<file path="src/rtl/alu_pkg.sv">
// Shared types for seq_alu: opcodes, FSM states and the bit positions inside the flags bus.
package alu_pkg;

    typedef enum logic [2:0] {
        OP_ADD = 3'b000,
        OP_SUB = 3'b001,
        OP_AND = 3'b010,
        OP_OR  = 3'b011,
        OP_XOR = 3'b100,
        OP_SLT = 3'b101,
        OP_SHL = 3'b110,
        OP_MUL = 3'b111
    } opcode_e;

    typedef enum logic [1:0] {
        IDLE = 2'd0,
        MUL  = 2'd1,
        DONE = 2'd2
    } state_e;

    localparam int FLAG_W   = 4;
    localparam int FLAG_NEG = 3;
    localparam int FLAG_Z   = 2;
    localparam int FLAG_C   = 1;
    localparam int FLAG_V   = 0;

endpackage

</file>
<file path="src/rtl/alu_mul_seq.sv">
// Sequential shift-add multiplier: one partial-product step per cycle, N steps per operation.
// Only instantiated when SEQ_ALU_MUL_EN is defined.
module alu_mul_seq #(
    parameter int N = 8
) (
    input  logic             clk,
    input  logic             rst_n,
    input  logic             start,
    input  logic [N-1:0]     a,
    input  logic [N-1:0]     b,
    output logic             done,
    output logic [2*N-1:0]   product
);

    localparam int CW = $clog2(N);

    logic [2*N-1:0] acc_q, acc_d;
    logic [2*N-1:0] mcand_q, mcand_d;
    logic [N-1:0]   mplier_q, mplier_d;
    logic [CW-1:0]  cnt_q, cnt_d;
    logic           busy_q, busy_d;
    logic [2*N-1:0] acc_step;

    // done marks the cycle whose edge retires the last step, so product already includes it
    assign done    = busy_q && (cnt_q == CW'(N - 1));
    assign product = acc_step;

    always_comb begin
        acc_step = acc_q + (mplier_q[0] ? mcand_q : '0);
        acc_d    = acc_q;
        mcand_d  = mcand_q;
        mplier_d = mplier_q;
        cnt_d    = cnt_q;
        busy_d   = busy_q;
        if (start) begin
            acc_d    = '0;
            mcand_d  = {{N{1'b0}}, a};
            mplier_d = b;
            cnt_d    = '0;
            busy_d   = 1'b1;
        end else if (busy_q) begin
            acc_d    = acc_step;
            mcand_d  = mcand_q << 1;
            mplier_d = mplier_q >> 1;
            cnt_d    = cnt_q + 1'b1;
            busy_d   = !done;
        end
    end

    always_ff @(posedge clk or negedge rst_n) begin
        if (!rst_n) begin
            acc_q    <= '0;
            mcand_q  <= '0;
            mplier_q <= '0;
            cnt_q    <= '0;
            busy_q   <= 1'b0;
        end else begin
            acc_q    <= acc_d;
            mcand_q  <= mcand_d;
            mplier_q <= mplier_d;
            cnt_q    <= cnt_d;
            busy_q   <= busy_d;
        end
    end

endmodule

</file>
<file path="src/rtl/seq_alu.sv">
// Handshaked ALU with registered result/flags; single-cycle ops plus an optional
// multi-cycle MUL compiled in with SEQ_ALU_MUL_EN.
module seq_alu
    import alu_pkg::*;
#(
    parameter int N = 8
) (
    input  logic              clk,
    input  logic              rst_n,
    input  logic              in_valid,
    output logic              in_ready,
    input  logic [N-1:0]      a,
    input  logic [N-1:0]      b,
    input  logic [2:0]        op,
    output logic              out_valid,
    input  logic              out_ready,
    output logic [N-1:0]      result,
    output logic [FLAG_W-1:0] flags,
    output logic              err
);

    localparam int SW = $clog2(N);

    state_e              state_q, state_d;
    logic [N-1:0]        result_q, result_d;
    logic [FLAG_W-1:0]   flags_q, flags_d;
    logic                err_q, err_d;

    opcode_e             op_e;
    logic                accept;
    logic [N:0]          sum, diff, shl_w;
    logic [N-1:0]        alu_res;
    logic                alu_c, alu_v, alu_err;

    function automatic logic [FLAG_W-1:0] make_flags(input logic [N-1:0] r,
                                                     input logic c, input logic v);
        logic [FLAG_W-1:0] f;
        f           = '0;
        f[FLAG_NEG] = r[N-1];
        f[FLAG_Z]   = (r == '0);
        f[FLAG_C]   = c;
        f[FLAG_V]   = v;
        return f;
    endfunction

    assign op_e      = opcode_e'(op);
    assign in_ready  = (state_q == IDLE) || ((state_q == DONE) && out_ready);
    assign accept    = in_valid && in_ready;
    assign out_valid = (state_q == DONE);
    assign result    = result_q;
    assign flags     = flags_q;
    assign err       = err_q;

`ifdef SEQ_ALU_MUL_EN
    logic           mul_start;
    logic           mul_done;
    logic [2*N-1:0] mul_product;

    alu_mul_seq #(.N(N)) u_mul (
        .clk     (clk),
        .rst_n   (rst_n),
        .start   (mul_start),
        .a       (a),
        .b       (b),
        .done    (mul_done),
        .product (mul_product)
    );
`endif

    // NOTE: every output of a combinational block gets a default first so no path infers a latch.
    always_comb begin
        sum     = {1'b0, a} + {1'b0, b};
        diff    = {1'b0, a} + {1'b0, ~b} + {{N{1'b0}}, 1'b1};
        // bit N of the widened shift is the last bit pushed out of the top (0 when amount is 0)
        shl_w   = {1'b0, a} << b[SW-1:0];
        alu_res = '0;
        alu_c   = 1'b0;
        alu_v   = 1'b0;
        alu_err = 1'b0;
        case (op_e)
            OP_ADD: begin
                alu_res = sum[N-1:0];
                alu_c   = sum[N];
                alu_v   = (a[N-1] == b[N-1]) && (sum[N-1] != a[N-1]);
            end
            OP_SUB: begin
                alu_res = diff[N-1:0];
                alu_c   = diff[N];
                alu_v   = (a[N-1] != b[N-1]) && (diff[N-1] != a[N-1]);
            end
            OP_AND:  alu_res = a & b;
            OP_OR:   alu_res = a | b;
            OP_XOR:  alu_res = a ^ b;
            OP_SLT:  alu_res = {{(N-1){1'b0}}, ($signed(a) < $signed(b))};
            OP_SHL: begin
                alu_res = shl_w[N-1:0];
                alu_c   = shl_w[N];
            end
            default: alu_err = 1'b1;
        endcase
    end

    always_comb begin
        state_d  = state_q;
        result_d = result_q;
        flags_d  = flags_q;
        err_d    = err_q;
`ifdef SEQ_ALU_MUL_EN
        mul_start = 1'b0;
`endif
        case (state_q)
            IDLE, DONE: begin
                if (state_q == DONE && out_ready) state_d = IDLE;
                if (accept) begin
`ifdef SEQ_ALU_MUL_EN
                    if (op_e == OP_MUL) begin
                        state_d   = MUL;
                        mul_start = 1'b1;
                    end else
`endif
                    begin
                        state_d  = DONE;
                        result_d = alu_res;
                        flags_d  = make_flags(alu_res, alu_c, alu_v);
                        err_d    = alu_err;
                    end
                end
            end
`ifdef SEQ_ALU_MUL_EN
            MUL: begin
                if (mul_done) begin
                    state_d  = DONE;
                    result_d = mul_product[N-1:0];
                    flags_d  = make_flags(mul_product[N-1:0], |mul_product[2*N-1:N], 1'b0);
                    err_d    = 1'b0;
                end
            end
`endif
            default: state_d = IDLE;
        endcase
    end

    // NOTE: sequential state uses non-blocking assignments so all flops update together at the edge.
    always_ff @(posedge clk or negedge rst_n) begin
        if (!rst_n) begin
            state_q  <= IDLE;
            result_q <= '0;
            flags_q  <= '0;
            err_q    <= 1'b0;
        end else begin
            state_q  <= state_d;
            result_q <= result_d;
            flags_q  <= flags_d;
            err_q    <= err_d;
        end
    end

endmodule

</file>
<file path="config.mk">
export PLATFORM = ihp-sg13g2
export DESIGN_NAME = seq_alu
export DESIGN_NICKNAME = d
export VERILOG_FILES = /design/src/rtl/alu_pkg.sv /design/src/rtl/alu_mul_seq.sv /design/src/rtl/seq_alu.sv
export SDC_FILE = /design/constraint.sdc
export NUM_CORES = 1
export LEC_CHECK = 0
export ABC_AREA = 1
export BUFFER_PORTS_ARGS = -buffer_cell sg13g2_buf_2
export CORE_MARGIN = 20
export CORE_UTILIZATION = 49
export CTS_BUF_LIST = sg13g2_buf_16
export CTS_CLUSTER_SIZE = 6
export DETAILED_ROUTE_END_ITERATION = 12
export PLACE_DENSITY_LB_ADDON = 0.1
export SETUP_SLACK_MARGIN = 0.1
export SLEW_MARGIN = 20
export SYNTH_ARGS = -nofsm -noshare
export SYNTH_HDL_FRONTEND = slang
export SYNTH_SLANG_ARGS = --single-unit
</file>
<file path="constraint.sdc">
create_clock -name clk -period 1.6 [get_ports clk]
set_input_delay 0.48 -clock clk [delete_from_list [all_inputs] [get_ports clk]]
set_output_delay 0.48 -clock clk [all_outputs]
set_load 0.01 [all_outputs]
</file>
==> impl_metrics.env, run 1 <==
export IMPL_die_w_um=117
export IMPL_dp_slack_ns=-0.257
export IMPL_worstPathRequired_ns=1.60
export IMPL_hpwl_um=6190
export IMPL_cellLeakagePower_nw=94.0
export IMPL_crit_family="buffers and inverters"
export IMPL_vdd_drop_max_mv=3.80
export IMPL_avgRoutedWirePerCell_um=20.4
export IMPL_grtUsageTotal_pct=7.98
export IMPL_ys_seq_area_share_pct=22.0
export IMPL_r2r_start="state_q[1]"
export IMPL_status="finished, violations left"
export IMPL_drt_pre_antenna_iters=4
export IMPL_min_period_over_period_pct=115
export IMPL_hp_class="flop to flop"
export IMPL_row_count=19
export IMPL_maxCapViolations=0
export IMPL_violations="setup timing"
export IMPL_seq_area_um2=637
export IMPL_synth_cell_types=28
export IMPL_rsz0062_at_grt="yes"
export IMPL_grt_pass1_vias=2175
export IMPL_die_h_um=117
export IMPL_synth_seq_cells=13
export IMPL_cpPeakStageDelay_ns=0.25
export IMPL_htreeDepth=1
export IMPL_via_per_inst=5.69
export IMPL_worst_path_max_delay_cell="o21ai_1"
export IMPL_p_total_mw=1.36
export IMPL_overflow=0
export IMPL_crit_chain="buf_16 -> nand2_2 -> buf_8 -> o21ai_1 -> o21ai_1 -> buf_1 -> buf_1 -> buf_1 -> buf_1 -> buf_1 -> o21ai_1 -> a21oi_2 -> nand2_1 -> nor2_2 -> nand2_2 -> nand2_2"
export IMPL_setup_viol=8
export IMPL_numCtsBuffers=3
export IMPL_via_count=2479
export IMPL_synthToLayoutAreaGrowth_pct=62.4
export IMPL_netlist_area_leader_share_pct=22.0
export IMPL_cts_tree="done"
export IMPL_cp_depth=16
export IMPL_antenna_found_initial=0
export IMPL_hold_buffers=0
export IMPL_io_pins=38
export IMPL_cp_arrival_ns=1.84
export IMPL_cts_root_buf="buf_16"
export IMPL_routed_wl_um=8880
export IMPL_yosysWarnings=1
export IMPL_layout_drive_gt1_share_pct=28.0
export IMPL_fin_util_pct=85.7
export IMPL_path_clk_slew_ns=0.02
export IMPL_finalMaxSlewViolations=0
export IMPL_grt_start_max_net_pins=9
export IMPL_multiInputGateArea_um2=2150
export IMPL_end_kind="flop"
export IMPL_fin_cells=436
export IMPL_core_area_um2=5480
export IMPL_synth_top_cells_by_count="41 x nand2_1, 31 x inv_1, 30 x nor2_1, 27 x nand2_2, 26 x o21ai_1"
export IMPL_n_tap_cell=0
export IMPL_holdPathEnd="result[5]"
export IMPL_syn_avg_cell_area_um2=10.8
export IMPL_whs_path_depth=2
export IMPL_ys_flop_type="dfrbpq_1"
export IMPL_path_buf_inv=7
export IMPL_yosysMostFrequentCell="nand2_1"
export IMPL_period_needed_ns=1.84
export IMPL_io_buffers=37
export IMPL_rr_endpoint="flags[2]"
export IMPL_rr_worst_depth=13
export IMPL_drt_initial_drc_count=181
export IMPL_ant_nets=0
export IMPL_hold_violations=0
export IMPL_die_area_um2=13600
export IMPL_place_inst=399
export IMPL_crit_type="input pin to flop"
export IMPL_netlist_area_um2=2890
export IMPL_nFillCells=206
export IMPL_yosysTopAreaCell="dfrbpq_1"
export IMPL_syn_inst=267
export IMPL_regToRegSetupSlack_ns=0.30
export IMPL_place_congestion=0.513
export IMPL_start_util_pct=52.8
export IMPL_post_route_drc_count=0
export IMPL_fin_ws_ns=-0.241
export IMPL_diodes=0
export IMPL_cts_sinks=13
export IMPL_synth_fp_nets=290
export IMPL_grt_first_pass_wirelength_um=12800
export IMPL_drv_fanout=0
export IMPL_yosys_top_cells_area="dfrbpq_1 22%, nand2_1 10%, nand2_2 10%"
export IMPL_fin_skew_ns=0.000686
export IMPL_fin_nets=460
export IMPL_relSlewSlack_pct=85.6
export IMPL_crit_path_start_kind="input pin"
export IMPL_critPathMaxFanout=3
export IMPL_worst_pin_slew_ns=0.361
export IMPL_clock_latency_ns=0.12
export IMPL_fmax_mhz=543
export IMPL_hold_path_startpoint="result[5]"
export IMPL_cts_buffer_depth=2
export IMPL_path_common_cell="buf_1"
export IMPL_power_density_nw_per_um2=290
==> state kept, by name, indices dropped and copies added, names as in the netlist <==
signal,flops
state_q,1
flags,3
err,1
result,8
==> what timing repair did <==
action | in CTS | in global routing
gates cloned | 0 | 0
resized for setup | 28 | 29
setup endpoints to repair | 7 | 11
setup buffers | 21 | 12
pin swaps | 21 | 23
==> layer usage <==
layer	wire [um]	up-vias	track usage [%]
Metal1	-	1233	-
Metal2	4670	1106	21.3
Metal3	3470	140	11.8
Metal4	733	0	0
Metal5	0	-	0
==> tightest hold or removal path, stage by stage, from the launching register on <==
cell and delay, ns:
dfrbpq_1 0.17, inv_1 0.04, a21oi_1 0.05
==> report_power, final <==
part	switching, mW	internal (mW)
combinational	0.249	0.232
sequential	0.0166	0.503
clock	0.0865	0.275
total	0.352	1.01
==> how the worst max path moves through the flow <==
stage	to	slack, ns	startpoint
finish	flags[2]	-0.24	a[0]
detailed placement	flags[2]	-0.26	b[0]
CTS	flags[2]	-0.04	b[1]
global route	flags[2]	-0.31	a[0]
floorplan	flags[2]	-0.05	b[1]
global placement	flags[2]	-0.22	b[0]
==> logic make-up (layout without fill, tap and decap cells) <==
family,after synthesis,in the layout,synth area share [%]
AND/OR/NAND/NOR,164,164,50.4
AO/OA/AOI/OAI,48,48,15.6
buffers and inverters,36,205,8.53
flip-flops,13,13,22.0
XOR/XNOR,3,3,1.51
multiplexers,3,3,1.88
==> per-stage QoR <==
stage                     cell area [um^2]  hold slack (ns)  TNS (ns)
final                                 4700            0.292    -0.838
after global routing                  4700            0.311     -1.55
after CTS                             4410            0.295   -0.0485
after detailed placement              3910            0.288     -1.30
after global placement                3910            0.275     -1.05
after floorplan                       2900            0.292    -0.143
==> cell type report <==
type	instances	area share, %
Clock buffer	3	2.90
Inverter	31	3.86
Clock inverter	1	0.116
Multi-Input combinational cell	218	45.7
Timing Repair Buffer	170	33.9
Sequential cell	13	13.6
==> placed cells by master, fill, tap and decap left out, types with 5 or more instances in the layout <==
cell type,n
a21oi_1,12
nand2_2,35
buf_1,115
nand3_1,19
buf_16,7
inv_1,29
nor2_2,10
nor2_1,24
nand2_1,33
dfrbpq_1,13
buf_8,7
buf_2,42
nor3_1,7
nand2b_1,13
o21ai_1,26
nor3_2,5
a21oi_2,6
(Power assumes the default switching activity.)
==> run 2, diff against run 1 <==
SETUP_SLACK_MARGIN = 0.5   (was 0.1)
==> run 2 against run 1 <==
Compared with the run above: sequential power about the same; highest routed layer unchanged; setup slack improved by 0.020 ns; the flow still finishes with violations (setup timing); critical path type unchanged; fmax grew 1.1%; critical endpoint unchanged.
==> impl_metrics.env, run 2 (synthesis gave the netlist of run 1 again) <==
export IMPL_final_common_cell="buf_1"
export IMPL_crit_path_start_kind="input pin"
export IMPL_cts_tree="done"
export IMPL_worstPathRequired_ns=1.61
export IMPL_critPathMaxFanout=3
export IMPL_final_cell_mix="112 x buf_1, 43 x buf_2, 42 x nand2_2, 27 x inv_1"
export IMPL_relSlewSlack_pct=90.8
export IMPL_avgRoutedWirePerCell_um=24.6
export IMPL_largest_reg_flops=8
export IMPL_p_total_mw=1.41
export IMPL_regToRegSetupSlack_ns=0.39
export IMPL_violations="setup timing"
export IMPL_n_tap_cell=0
export IMPL_fin_ws_ns=-0.221
export IMPL_maxCapViolations=0
export IMPL_via_count=2670
export IMPL_start_util_pct=52.8
export IMPL_grt_start_max_net_pins=9
export IMPL_cellLeakagePower_nw=89.6
export IMPL_layout_drive_gt1_share_pct=31.5
export IMPL_fin_nets=462
export IMPL_drt_pre_antenna_iters=5
export IMPL_finalMaxSlewViolations=0
export IMPL_die_w_um=117
export IMPL_via_per_inst=6.10
export IMPL_die_area_um2=13600
export IMPL_place_congestion=0.505
export IMPL_holdWs_ns=0.290
export IMPL_clock_latency_ns=0.12
export IMPL_routed_wl_um=10800
export IMPL_die_h_um=117
export IMPL_fmax_mhz=549
export IMPL_fin_skew_ns=0.000295
export IMPL_io_pins=38
export IMPL_diodes=0
export IMPL_cts_root_buf="buf_16"
export IMPL_vdd_drop_max_mv=4.08
export IMPL_row_count=19
export IMPL_hpwl_um=6360
export IMPL_cts_buffer_depth=2
export IMPL_cts_sinks=13
export IMPL_numCtsBuffers=3
export IMPL_drv_fanout=0
export IMPL_fin_util_pct=89.3
export IMPL_rsz0062_at_grt="yes"
export IMPL_synthToLayoutAreaGrowth_pct=69.3
export IMPL_setup_viol=8
export IMPL_period_needed_ns=1.82
export IMPL_overflow=0
export IMPL_worst_pin_slew_ns=0.230
export IMPL_path_clk_slew_ns=0.02
export IMPL_grt_first_pass_wirelength_um=14700
export IMPL_core_area_um2=5480
export IMPL_hp_class="flop to flop"
export IMPL_grt_pass1_vias=2291
export IMPL_crit_type="input pin to flop"
export IMPL_hold_path_startpoint="result[1]"
export IMPL_post_route_drc_count=0
export IMPL_status="finished, violations left"
export IMPL_rr_endpoint="flags[2]"
export IMPL_antenna_found_initial=0
export IMPL_holdPathEnd="result[1]"
export IMPL_io_buffers=37
export IMPL_grtUsageTotal_pct=9.48
export IMPL_ant_nets=0
export IMPL_hold_violations=0
export IMPL_end_kind="flop"
export IMPL_cp_arrival_ns=1.83
export IMPL_drt_initial_drc_count=273
export IMPL_nFillCells=175
export IMPL_r2r_start="state_q[1]"
export IMPL_htreeDepth=1
export IMPL_whs_path_depth=2
export IMPL_rr_worst_depth=13
export IMPL_min_period_over_period_pct=114
export IMPL_dp_slack_ns=-0.238
export IMPL_power_density_nw_per_um2=288
## run 2: changes by cell type in the layout (fill, tap and decap cells not counted), sizes merged
cell,previous run,this run
buf,173,175
## run 2: cell type report
class | instances | area [um^2] | area share [%]
Sequential cell | 13 | 637 | 13.0
Clock buffer | 3 | 136 | 2.78
Inverter | 31 | 181 | 3.71
Clock inverter | 1 | 5.44 | 0.111
Timing Repair Buffer | 172 | 1750 | 35.8
Multi-Input combinational cell | 218 | 2190 | 44.6
## run 2: how the worst max path moves through the flow
stage	start	end	slack, ns	depth (start not counted)
after floorplan	b[1]	flags[2]	-0.05	20
after global placement	b[0]	flags[2]	-0.22	17
after detailed placement	b[0]	flags[2]	-0.24	17
after CTS	b[0]	flags[2]	-0.02	16
after global routing	b[0]	flags[2]	-0.33	19
final	b[0]	flags[2]	-0.22	19
## run 2: timing repair
| item | 4_1_cts | 5_1_grt |
|---|---|---|
| endpoints found under the hold margin | 0 | 0 |
| hold buffers | 0 | 0 |
| setup buffers | 23 | 11 |
| pin swaps | 37 | 16 |
| resized for setup | 51 | 23 |
| setup endpoints to repair | 13 | 13 |
## run 2: layer usage
metal / part of all wire, % / routed length (um) / global-route usage (%) / up-vias
Metal3: 36 / 3860 / 12.7 / 240
Metal1: - / - / - / 1235
Metal4: 16 / 1710 / 0.172 / 0
Metal2: 48 / 5210 / 26.9 / 1195
Metal5: 0 / 0 / 0 / -
## run 2: worst max-delay path, cell delays in order
cell	delay, ns
buf_16	0.05
nand2_2	0.06
o21ai_1	0.18
nand2_1	0.14
nand2_2	0.07
nand2_2	0.06
nand2_2	0.05
nand2_2	0.07
nand2_2	0.06
nand2_2	0.07
nand2_2	0.06
nand2_2	0.08
nand3_1	0.06
nand2_1	0.07
nor2_2	0.08
nand2_2	0.06
nor2_2	0.06
nand2_2	0.05
nand2_2	0.03
## run 2: per-stage QoR
stage | cell area [um^2] | TNS (ns) | instances
CTS | 4720 | -0.0239 | 427
global placement | 3950 | -0.861 | 400
detailed placement | 3950 | -1.13 | 400
finish | 4900 | -1.14 | 438
global route | 4900 | -1.93 | 438
floorplan | 2920 | -0.139 | 267
## run 2: power breakdown
group	switching (mW)	total (mW)	internal, mW
clock	0.0905	0.365	0.275
sequential	0.0185	0.521	0.503
combinational	0.272	0.522	0.250
total	0.381	1.41	1.03
==> run 3, diff against run 2 <==
ABC_AREA = unset   (was 1)
SLEW_MARGIN = unset   (was 20)
==> run 3 against run 2 <==
Compared with the run above: the flow still finishes with violations (setup timing); sequential share of layout area decreased by 2.7 points; critical endpoint unchanged; critical path type unchanged; hold slack lost 0.011 ns; wire length grew 8.8%.
==> impl_metrics.env, run 3 <==
export IMPL_status="finished, violations left"
export IMPL_violations="setup timing"
export IMPL_fin_ws_ns=-0.147
export IMPL_crit_path_start_kind="input pin"
export IMPL_cp_depth=10
export IMPL_overflow=0
export IMPL_grt_pass1_vias=3114
export IMPL_post_route_drc_count=0
export IMPL_whs_path_depth=2
export IMPL_r2r_start="state_q[1]"
export IMPL_die_w_um=130
export IMPL_ant_nets=0
export IMPL_grtUsageTotal_pct=8.83
export IMPL_fin_skew_ns=0.000112
export IMPL_relSlewSlack_pct=88.1
export IMPL_crit_family="simple AND/OR/NAND/NOR gates"
export IMPL_ys_seq_area_share_pct=15.9
export IMPL_fmax_mhz=573
export IMPL_hold_buffers=0
export IMPL_yosysWarnings=1
export IMPL_core_area_um2=7800
export IMPL_synth_fp_nets=367
export IMPL_synth_xor_area_share_pct=1.45
export IMPL_via_per_inst=6.16
export IMPL_power_density_nw_per_um2=247
export IMPL_path_clk_slew_ns=0.02
export IMPL_hp_class="flop to flop"
export IMPL_synth_cell_types=33
export IMPL_drt_pre_antenna_iters=4
export IMPL_drt_initial_drc_count=218
export IMPL_critPathMaxFanout=6
export IMPL_place_congestion=0.517
export IMPL_finalMaxSlewViolations=0
export IMPL_crit_chain="buf_16 -> buf_16 -> nor2b_2 -> a21oi_2 -> o21ai_1 -> mux2_1 -> nand4_1 -> nor4_2 -> nand4_1 -> o21ai_1"
export IMPL_fin_cells=519
export IMPL_routed_wl_um=11700
export IMPL_regToRegSetupSlack_ns=0.59
export IMPL_htreeDepth=1
export IMPL_rr_endpoint="flags[2]"
export IMPL_min_period_over_period_pct=109
export IMPL_path_buf_inv=2
export IMPL_n_tap_cell=0
export IMPL_rsz0062_at_grt="yes"
export IMPL_cp_arrival_ns=1.73
export IMPL_grt_start_max_net_pins=9
export IMPL_hold_violations=0
export IMPL_fin_area_um2=6170
export IMPL_vdd_drop_max_mv=4.60
export IMPL_synthMuxAreaShare_pct=9.67
export IMPL_place_inst=487
export IMPL_rr_worst_depth=7
export IMPL_netlist_area_leader_share_pct=15.9
export IMPL_yosysMostFrequentCell="o21ai_1"
export IMPL_final_cell_mix="120 x buf_1, 46 x buf_2, 42 x o21ai_1, 31 x nor2_1, 30 x nand2_1"
export IMPL_crit_type="input pin to flop"
export IMPL_row_count=23
export IMPL_ys_flop_type="dfrbpq_1"
export IMPL_diodes=0
export IMPL_cpPeakStageDelay_ns=0.20
export IMPL_synth_comb_area_leader="simple AND/OR/NAND/NOR gates"
export IMPL_layout_drive_gt1_share_pct=19.1
export IMPL_end_kind="flop"
export IMPL_via_count=3196
export IMPL_drv_fanout=0
export IMPL_clock_latency_ns=0.12
export IMPL_worst_path_max_delay_cell="nor4_2"
export IMPL_p_total_mw=1.53
export IMPL_numCtsBuffers=3
export IMPL_dpl_instance_area_um2=5190
export IMPL_cts_sinks=13
export IMPL_maxCapViolations=0
export IMPL_syn_inst=344
export IMPL_cts_buffer_depth=2
export IMPL_io_pins=38
export IMPL_hpwl_um=8570
export IMPL_synthToLayoutAreaGrowth_pct=54.4
export IMPL_hold_path_startpoint="result[0]"
export IMPL_cellLeakagePower_nw=159
export IMPL_period_needed_ns=1.75
export IMPL_netlist_area_um2=4000
export IMPL_yosys_area_share_simple_pct=39.2
export IMPL_die_area_um2=17000
export IMPL_synth_seq_cells=13
export IMPL_avgRoutedWirePerCell_um=22.6
export IMPL_syn_avg_cell_area_um2=11.6
export IMPL_grt_first_pass_wirelength_um=18100
export IMPL_start_util_pct=51.2
export IMPL_largest_reg_flops=8
export IMPL_worstPathRequired_ns=1.59
export IMPL_yosysTopAreaCell="dfrbpq_1"
export IMPL_die_h_um=130
export IMPL_synth_top_cells_by_count="42 x o21ai_1, 34 x nand2_1, 31 x nor2_1, 26 x a21oi_1, 19 x buf_1"
export IMPL_worst_pin_slew_ns=0.298
export IMPL_cts_root_buf="buf_16"
export IMPL_synth_compound_area_share_pct=24.6
export IMPL_yosys_top_cells_area="dfrbpq_1 16%, o21ai_1 9.5%, mux2_1 6.8%"
export IMPL_cts_tree="done"
export IMPL_fin_nets=543
export IMPL_fin_util_pct=79.1
export IMPL_io_buffers=37
export IMPL_holdPathEnd="result[0]"
export IMPL_final_common_cell="buf_1"
export IMPL_setup_viol=6
export IMPL_antenna_found_initial=0
## run 3: worst max path at each step
stage / from / endpoint
floorplan: a[2] / flags[2]
global placement: b[0] / flags[2]
detailed placement: b[0] / flags[2]
CTS: b[0] / flags[2]
global route: b[0] / flags[2]
finish: b[0] / flags[2]
## run 3: layout make-up
class / count / area, um^2
multi-input combinational: 292 / 3070
sequential: 13 / 637
inverter: 12 / 65.3
fill: 346 / 1630
clock buffer: 3 / 136
timing repair buffer: 198 / 2260
clock inverter: 1 / 5.44
## run 3: routing by layer
layer   track usage [%]  routed length, um  vias to the layer above
Metal1                -                  -                     1604
Metal2             23.4               6120                     1458
Metal3             13.3               4940                      132
Metal4                0                643                        2
Metal5                0                 11                        -
## run 3: kinds of logic after synthesis
group | count (synthesis)
muxes | 18
DFF | 13
AOI/OAI and AO/OA | 97
and+or+nand+nor | 173
xor gates and xnor gates | 4
buffers and inverters | 39
## run 3: stage by stage
step | hold WS [ns] | setup TNS [ns] | setup WS, ns
6_report | 0.279 | -0.463 | -0.147
5_1_grt | 0.298 | -1.06 | -0.215
4_1_cts | 0.283 | -0.250 | -0.0769
3_5_place_dp | 0.275 | -1.81 | -0.348
3_3_place_gp | 0.270 | -1.43 | -0.273
2_1_floorplan | 0.287 | -0.235 | -0.0993
## run 3: repair_timing
action | 4_1_cts | 5_1_grt
pin swaps | 32 | 27
setup endpoints to repair | 13 | 13
gates resized for setup | 44 | 27
setup buffers | 23 | 5
## run 3: power breakdown
part	internal (mW)	switching (mW)
Clock	0.275	0.0877
Combinational	0.341	0.303
Sequential	0.501	0.0176
Total	1.12	0.408
## run 3: worst min-delay path, stage by stage (launching register included)
cell	delay (ns)
dfrbpq_1	0.17
nand2_1	0.04
o21ai_1	0.04
